### config.mk
export PLATFORM = ihp-sg13g2
export DESIGN_NAME = paws_reset_sequencer
export DESIGN_NICKNAME = d
export VERILOG_FILES = /design/src/rtl/paws_reset_pkg.sv /design/src/rtl/paws_sync_bit.sv /design/src/rtl/paws_reset_sequencer.sv
export SDC_FILE = /design/constraint.sdc
export NUM_CORES = 1
export LEC_CHECK = 0
export ABC_AREA = 0
export BUFFER_PORTS_ARGS = -buffer_cell sg13g2_buf_2
export CORE_AREA = 30 30 108 111
export DETAILED_ROUTE_END_ITERATION = 16
export DIE_AREA = 0 0 138 141
export PLACE_DENSITY = 0.85
export SETUP_SLACK_MARGIN = 0.4
export SLEW_MARGIN = 20
export SYNTH_ARGS = -nofsm -noshare
export SYNTH_HDL_FRONTEND = slang
export SYNTH_HIERARCHICAL = 1
export SYNTH_SLANG_ARGS = --single-unit
### constraint.sdc
create_clock -name clock -period 1 [get_ports clock]
set_input_delay 0.15 -clock clock [delete_from_list [all_inputs] [get_ports clock]]
set_output_delay 0.15 -clock clock [all_outputs]
set_load 0.02 [all_outputs]
### src/rtl/paws_reset_pkg.sv
// Shared types and default timing for the board reset sequencer.
// Cycle defaults assume the free-running 25 MHz board clock.
package paws_reset_pkg;

    typedef enum logic [2:0] {
        HOLD,
        WAIT_LOCK,
        SDRAM_UP,
        SYS_UP,
        IO_UP,
        RUN
    } seqState_t;

    localparam int DEF_SYNC_STAGES        = 2;
    localparam int DEF_LOCK_STABLE_CYCLES = 1024;
    localparam int DEF_SDRAM_INIT_CYCLES  = 5000;
    localparam int DEF_STAGE_GAP_CYCLES   = 16;
    localparam int DEF_SWRST_HOLD_CYCLES  = 64;

    function automatic int maxOf(input int a, input int b);
        return (a > b) ? a : b;
    endfunction

endpackage

### src/rtl/paws_sync_bit.sv
// N-flop single-bit synchroniser, cleared asynchronously.
// Used for the PLL lock flag and for the local reset release.
module paws_sync_bit #(
    parameter int N = 2
) (
    input  logic clock,
    input  logic resetN,
    input  logic d,
    output logic q
);

    logic [N-1:0] chain;

    always_ff @(posedge clock or negedge resetN) begin
        if (!resetN) begin
            chain <= '0;
        end else begin
            chain <= {chain[N-2:0], d};
        end
    end

    assign q = chain[N-1];

endmodule

### src/rtl/paws_reset_sequencer.sv
// Ordered active-low reset release for SDRAM, system and I/O domains,
// gated on a stable PLL lock and restarted on lock loss or software request.
module paws_reset_sequencer
    import paws_reset_pkg::*;
#(
    parameter int SYNC_STAGES        = DEF_SYNC_STAGES,
    parameter int LOCK_STABLE_CYCLES = DEF_LOCK_STABLE_CYCLES,
    parameter int SDRAM_INIT_CYCLES  = DEF_SDRAM_INIT_CYCLES,
    parameter int STAGE_GAP_CYCLES   = DEF_STAGE_GAP_CYCLES,
    parameter int SWRST_HOLD_CYCLES  = DEF_SWRST_HOLD_CYCLES
) (
    input  logic       clock,
    input  logic       reset_n,
    input  logic       lock_in,
    input  logic       sw_reset_req,
    output logic       rst_sdram_n,
    output logic       rst_system_n,
    output logic       rst_io_n,
    output logic       ready,
    output logic [7:0] lock_lost_cnt
);

    localparam int MAX_CYC = maxOf(
        maxOf(LOCK_STABLE_CYCLES, SDRAM_INIT_CYCLES),
        maxOf(STAGE_GAP_CYCLES, SWRST_HOLD_CYCLES));
    localparam int CW = $clog2(MAX_CYC) + 1;

    typedef logic [CW-1:0] cnt_t;

    localparam cnt_t HOLD_LAST  = cnt_t'(SWRST_HOLD_CYCLES - 1);
    localparam cnt_t LOCK_LAST  = cnt_t'(LOCK_STABLE_CYCLES - 1);
    localparam cnt_t SDRAM_LAST = cnt_t'(SDRAM_INIT_CYCLES - 1);
    localparam cnt_t GAP_LAST   = cnt_t'(STAGE_GAP_CYCLES - 1);

    logic      lockS;
    logic      rstRelease;
    seqState_t state;
    seqState_t nextState;
    cnt_t      cnt;
    cnt_t      nextCnt;
    logic      lostInc;
    logic      sdramOn;
    logic      sysOn;
    logic      ioOn;

    paws_sync_bit #(.N(SYNC_STAGES)) uLockSync (
        .clock  (clock),
        .resetN (reset_n),
        .d      (lock_in),
        .q      (lockS)
    );

    paws_sync_bit #(.N(2)) uRstSync (
        .clock  (clock),
        .resetN (reset_n),
        .d      (1'b1),
        .q      (rstRelease)
    );

    always_comb begin
        nextState = state;
        nextCnt   = cnt + 1'b1;
        if (!rstRelease || sw_reset_req) begin
            nextState = HOLD;
            nextCnt   = '0;
        end else begin
            unique case (state)
                HOLD: begin
                    if (cnt == HOLD_LAST) nextState = WAIT_LOCK;
                end
                WAIT_LOCK: begin
                    if (!lockS) nextCnt = '0;
                    else if (cnt == LOCK_LAST) nextState = SDRAM_UP;
                end
                SDRAM_UP: begin
                    if (!lockS) nextState = HOLD;
                    else if (cnt == SDRAM_LAST) nextState = SYS_UP;
                end
                SYS_UP: begin
                    if (!lockS) nextState = HOLD;
                    else if (cnt == GAP_LAST) nextState = IO_UP;
                end
                IO_UP: begin
                    if (!lockS) nextState = HOLD;
                    else if (cnt == GAP_LAST) nextState = RUN;
                end
                RUN: begin
                    nextCnt = cnt;
                    if (!lockS) nextState = HOLD;
                end
                default: nextState = HOLD;
            endcase
            // Every state entry restarts the shared counter.
            if (nextState != state) nextCnt = '0;
        end
    end

    assign lostInc = rstRelease && !sw_reset_req &&
                     (state == RUN) && !lockS;

    // Outputs decode the next state so they are registered and glitch-free.
    assign sdramOn = nextState inside {SDRAM_UP, SYS_UP, IO_UP, RUN};
    assign sysOn   = nextState inside {SYS_UP, IO_UP, RUN};
    assign ioOn    = nextState inside {IO_UP, RUN};

    always_ff @(posedge clock or negedge reset_n) begin
        if (!reset_n) begin
            state         <= HOLD;
            cnt           <= '0;
            rst_sdram_n   <= 1'b0;
            rst_system_n  <= 1'b0;
            rst_io_n      <= 1'b0;
            ready         <= 1'b0;
            lock_lost_cnt <= '0;
        end else begin
            state        <= nextState;
            cnt          <= nextCnt;
            rst_sdram_n  <= sdramOn;
            rst_system_n <= sysOn;
            rst_io_n     <= ioOn;
            ready        <= (nextState == RUN);
            if (lostInc && (lock_lost_cnt != 8'hFF)) begin
                lock_lost_cnt <= lock_lost_cnt + 8'd1;
            end
        end
    end

endmodule

==> results_dict.tcl, run 1 <==
set metrics [dict create \
    timing.fmax_mhz 830 \
    path_clk_slew_ns 0.05 \
    totalPowerFinal_mw 2.52 \
    dpl.hpwl_um 4380 \
    ys_seq_area_share_pct 50.3 \
    fp.dieW_um 138 \
    fin_skew_ns 0.0110 \
    via_per_inst 6.31 \
    cts_max_level 3 \
    layout_min_cycle_time_ns 1.21 \
    ant_nets 0 \
    cts_tree "built" \
    place_area_um2 3820 \
    tightest_slew_ns 0.273 \
    relSlewSlack_pct 89.1 \
    via_count 1842 \
    first_iter_violations 204 \
    post-route-period-util_pct 121 \
    grt_pass1_vias 1656 \
    vdd_drop_max_uv 8020 \
    firstDrtPassIters 4 \
    syn_inst 177 \
    synth-seq-cells 32 \
    post-route-drc-count 0 \
    gp_congestion 0.494 \
    failed_checks "setup timing" \
    clockBufferDepth 2 \
    synth_warnings 5 \
    arrival_ns 1.31 \
    status "finished, violations left" \
    synth_area_leaders "dfrbpq_1 50%, xnor2_1 7.5%, and3_1 6.5%" \
    crit_path_start "cnt[10]" \
    p_leak_nw 146 \
    pin_count 16 \
    required_ns 1.10 \
    clock-sinks 32 \
    drive_gt1_share_pct 32.2 \
    synth_top_cell_area_share_pct 50.3 \
    drv_fanout 0 \
    diodes 0 \
    netlist_area_um2 3120 \
    grt_max_degree 9 \
    yosys.area.top_type "dfrbpq_1" \
    die_h_um 141 \
    startpoint_type "flop" \
    yosysUniqueCellTypes 30 \
    worstSetupPathType "flop to flop" \
    rows 21 \
    grt_first_pass_wirelength_um 10500 \
    syn_avg_cell_area_um2 17.6 \
    tns_ns -4.06 \
    core_area_um2 6170 \
    slew_violations 0 \
    regToRegSetupSlack_ns -0.21 \
    crit_path_end_kind "flop" \
    timing.rr.end "state[0]" \
    cts-buffers-inserted 9 \
    tapCellCount 0 \
    insertion_delay_ns 0.23 \
    initial_core_util_pct 50.5 \
    dp_cells 254 \
    grt.total_usage_pct 4.82 \
    layoutNonFillerInstCount 292 \
    antenna_found_initial 0 \
    area_delta_synth_final_pct 47.4 \
    root_buffer "buf_4" \
    fill_cells 230 \
    design_area_um2 4590 \
    drt-total-wl_um 7660 \
    pre_cts_slack_ns -0.148 \
    powerDensity_nw_per_um2 550 \
    cp_max_fo 4 \
    layout.nets 292 \
    layout_setup_ws_ns -0.205 \
    min_path_type "input pin to async pin" \
    rr_worst_depth 7 \
    r2r-start "cnt[10]" \
    synthesis.nets 181 \
    port_buffers 15 \
    finalHoldViolCount 0 \
    grt_overflow 0 \
    die-area_um2 19500 \
    wl_per_cell_um 26.2 \
    setup_viol_count_final 27 \
    cap_violations 0 \
    rsz0062_at_grt "yes" \
]
per-layer routing:
layer   global-route usage (%)  wire length (um)  vias to the layer above
Metal5                       0                36                        -
Metal4                  0.0943               924                        7
Metal3                    5.80              2480                      133
Metal2                    14.5              4210                      823
Metal1                       -                 -                      879
critical path: stages (launching register included):
cell      delay (ns)
dfrbpq_2        0.19
nor4_2          0.24
buf_1           0.12
nand4_1         0.10
o21ai_1         0.12
and4_1          0.18
buf_1           0.09
nor2_1          0.03
layout make-up:
| class | count | area, um2 | area share (%) |
|---|---|---|---|
| clock buffers | 15 | 174 | 3.79 |
| inverters | 5 | 29.0 | 0.632 |
| multi-input cells | 131 | 1540 | 33.6 |
| flip-flops and latches | 32 | 1610 | 35.0 |
| tie cells | 1 | 7.26 | 0.158 |
| repair buffers | 108 | 1230 | 26.9 |
cell usage in the layout, fill, tap and decap left out, types with 11 or more instances in the layout:
cell type / synthesis / layout
buf_1: 2 / 72
dfrbpq_2: 0 / 21
buf_2: 5 / 19
buf_8: 0 / 17
xnor2_1: 16 / 16
and3_1: 16 / 15
nand3_1: 12 / 12
buf_4: 1 / 11
dfrbpq_1: 32 / 11
cells by family (layout without fill, tap and decap cells):
| kind of cell | Yosys count | after routing | synth area share [%] |
|---|---|---|---|
| compound gates | 17 | 17 | 5.94 |
| flops | 32 | 32 | 50.3 |
| buf+inv | 13 | 128 | 3.26 |
| xor+xnor | 19 | 19 | 8.85 |
| simple gates | 95 | 95 | 31.4 |
| other cells | 1 | 1 | 0.233 |
through the flow:
stage,hold WS (ns),utilization (%)
after floorplan,0.182,-
after global placement,0.185,61.9
after detailed placement,0.184,61.9
after CTS,0.00679,71.0
after global routing,0.129,74.4
final,0.145,74.4
power by group:
| group | total [mW] | internal, mW | switching, mW |
|---|---|---|---|
| sequential | 1.74 | 1.73 | 0.00406 |
| clock | 0.713 | 0.396 | 0.317 |
| combinational | 0.0731 | 0.0332 | 0.0399 |
Yosys cell counts, drive strengths merged:
cell	number
dfrbpq	32
and3	17
xnor2	16
nand2	12
nand3	12
buf	8
nand4	8
nor2	8
nor2b	7
a21o	5
inv	5
nand3b	5
o21ai	5
a21oi	4
and2	4
nand2b	4
nor3	4
nor4	4
and4	3
or4	3
xor2	3
a221oi	2
or2	2
or3	2
a22oi	1
tiehi	1
flip-flops by register name, indices dropped and copies added, names as in the netlist:
register / flops
state: 2
rst_sdram_n: 1
cnt: 14
rst_system_n: 1
rst_io_n: 1
uRstSync/chain: 2
lock_lost_cnt: 8
ready: 1
uLockSync/chain: 2
repair_timing:
| action | in CTS | in global routing |
|---|---|---|
| endpoints found under the hold margin | 0 | 1 |
| endpoints found under the setup margin | 40 | 40 |
| cloned | 0 | 0 |
| hold buffers | 0 | 1 |
| setup buffers | 9 | 13 |
| pin swaps | 28 | 22 |
| gates resized for setup | 48 | 17 |
worst max path at each step:
stage | endpoint | depth (start not counted)
2_1_floorplan | cnt[12] | 7
3_3_place_gp | cnt[12] | 7
3_5_place_dp | cnt[10] | 7
4_1_cts | cnt[10] | 7
5_1_grt | cnt[10] | 6
6_report | state[0] | 7
No activity file was read; power rests on OpenSTA's default activity.
==> run 2: changes to the inputs <==
--- a/config.mk
+++ b/config.mk
@@ -7,10 +7,10 @@
 export LEC_CHECK = 0
 export ABC_AREA = 0
 export BUFFER_PORTS_ARGS = -buffer_cell sg13g2_buf_2
-export CORE_AREA = 30 30 108 111
+export CORE_AREA = 30 30 107 110
 export DETAILED_ROUTE_END_ITERATION = 16
-export DIE_AREA = 0 0 138 141
-export PLACE_DENSITY = 0.85
+export DIE_AREA = 0 0 137 140
+export PLACE_DENSITY = 0.84
 export SETUP_SLACK_MARGIN = 0.4
 export SLEW_MARGIN = 20
 export SYNTH_ARGS = -nofsm -noshare
==> constraint.sdc (replaced) <==
create_clock -name clock -period 1.5 [get_ports clock]
set_input_delay 0.225 -clock clock [delete_from_list [all_inputs] [get_ports clock]]
set_output_delay 0.225 -clock clock [all_outputs]
set_load 0.02 [all_outputs]
==> results_dict.tcl, run 2 (synthesized netlist as in run 1, its figures left out) <==
set metrics [dict create \
    post-route-drc-count 0 \
    cp_max_fo 4 \
    layout_min_cycle_time_ns 1.16 \
    final_common_cell "buf_1" \
    via_count 1600 \
    design_area_um2 3960 \
    setup_viol_count_final 0 \
    drive_gt1_share_pct 27.3 \
    via_per_inst 6.25 \
    r2r-start "cnt[12]" \
    cts_max_level 3 \
    wl_metal3_um 2180 \
    tns_ns 0 \
    drt-total-wl_um 6000 \
    cts_tree "built" \
    die-area_um2 19200 \
    hold_buffers 0 \
    worstSetupPathType "flop to flop" \
    metal2_length_um 3330 \
    fill_cells 300 \
    pin_count 16 \
    finalHoldViolCount 0 \
    clockBufferDepth 2 \
    ant_nets 0 \
    powerDensity_nw_per_um2 425 \
    routed-wl-metal4_um 460 \
    path_clk_slew_ns 0.04 \
    fp.dieW_um 137 \
    required_ns 1.59 \
    post-route-period-util_pct 77.6 \
    clock-sinks 32 \
    rows 21 \
    rsz0062_at_grt "yes" \
    fin_util_pct 65.3 \
    min_path_type "input pin to flop" \
    top_register "cnt" \
    grt_overflow 0 \
    wl_per_cell_um 23.4 \
    relSlewSlack_pct 91.1 \
    arrival_ns 1.26 \
    largest_reg_flops 14 \
    gp_congestion 0.495 \
    grt.total_usage_pct 4.29 \
    top_layer "Metal5" \
    timing.fmax_mhz 859 \
    antenna_found_initial 0 \
    grt_pass1_vias 1501 \
    die_h_um 140 \
    vdd_drop_max_uv 2660 \
    p_leak_nw 154 \
    crit_path_end_kind "flop" \
    grt_first_pass_wirelength_um 9170 \
    firstDrtPassIters 4 \
    insertion_delay_ns 0.23 \
    mostFrequentLayoutCells "50 x buf_1, 23 x buf_2, 16 x xnor2_1, 16 x dfrbpq_2, 16 x dfrbpq_1" \
    hold_slack_ns 0.0845 \
    status "finished, final reports clean" \
    grt_max_degree 9 \
    crit_path_start "cnt[12]" \
    regToRegSetupSlack_ns 0.34 \
    cts-buffers-inserted 9 \
    area_delta_synth_final_pct 27.0 \
    hp-start "lock_in" \
    dpl.hpwl_um 3830 \
    drv_fanout 0 \
    tapCellCount 0 \
    core_area_um2 6060 \
    initial_core_util_pct 51.4 \
    place_area_um2 3320 \
    first_iter_violations 77 \
    tightest_slew_ns 0.224 \
    slew_violations 0 \
    fin_skew_ns 0.00723 \
    startpoint_type "flop" \
    root_buffer "buf_4" \
    cap_violations 0 \
    largest_registers "cnt: 14 flops, lock_lost_cnt: 8 flops" \
    layout.nets 255 \
    port_buffers 15 \
    diodes 0 \
]
## run 2: layer usage
layer | up-vias | track usage [%]
Metal3 | 94 | 6.02
Metal5 | - | 0
Metal2 | 700 | 11.7
Metal4 | 4 | 0.166
Metal1 | 802 | -
## run 2: worst max-delay path, cell delays in order, from the launching register on
cell,delay (ns)
dfrbpq_2,0.19
nor4_2,0.22
buf_1,0.13
nand4_1,0.09
o21ai_1,0.12
and4_1,0.19
a221oi_1,0.10
## run 2: final timing paths
path / to / depth (start not counted)
worst max-delay path: rst_system_n / 6
worst min-delay path: uLockSync/chain[0] / 1
worst max register to register: rst_system_n / 6
worst min register to register: uRstSync/chain[1] / 0
max in group asynchronous: cnt[12] / 2
min in group asynchronous: cnt[2] / 1
## run 2: where the power goes
part | switching, mW | internal (mW)
logic | 0.0230 | 0.0169
clock network | 0.210 | 0.271
registers | 0.00325 | 1.16
## run 2: final cells by class
cell class	instances	area (um2)	share of cell area, %
multi-input combinational	131	1510	38.2
timing repair buffer	71	630	15.9
clock buffer	16	181	4.59
inverter	5	29.0	0.734
tie	1	7.26	0.183
sequential	32	1600	40.4
## run 2: per-stage QoR
stage	worst slack [ns]	cells	total power, mW
2_1_floorplan	0.376	177	1.18
3_3_place_gp	0.218	202	1.20
3_5_place_dp	0.216	202	1.20
4_1_cts	0.375	250	1.69
5_1_grt	0.272	256	1.73
6_report	0.335	256	1.68
## run 2: repair_timing
item	in CTS	in global routing
endpoints found under the setup margin	24	26
pin swaps	22	15
gates resized for setup	36	7
cloned	0	0
setup buffers	32	6
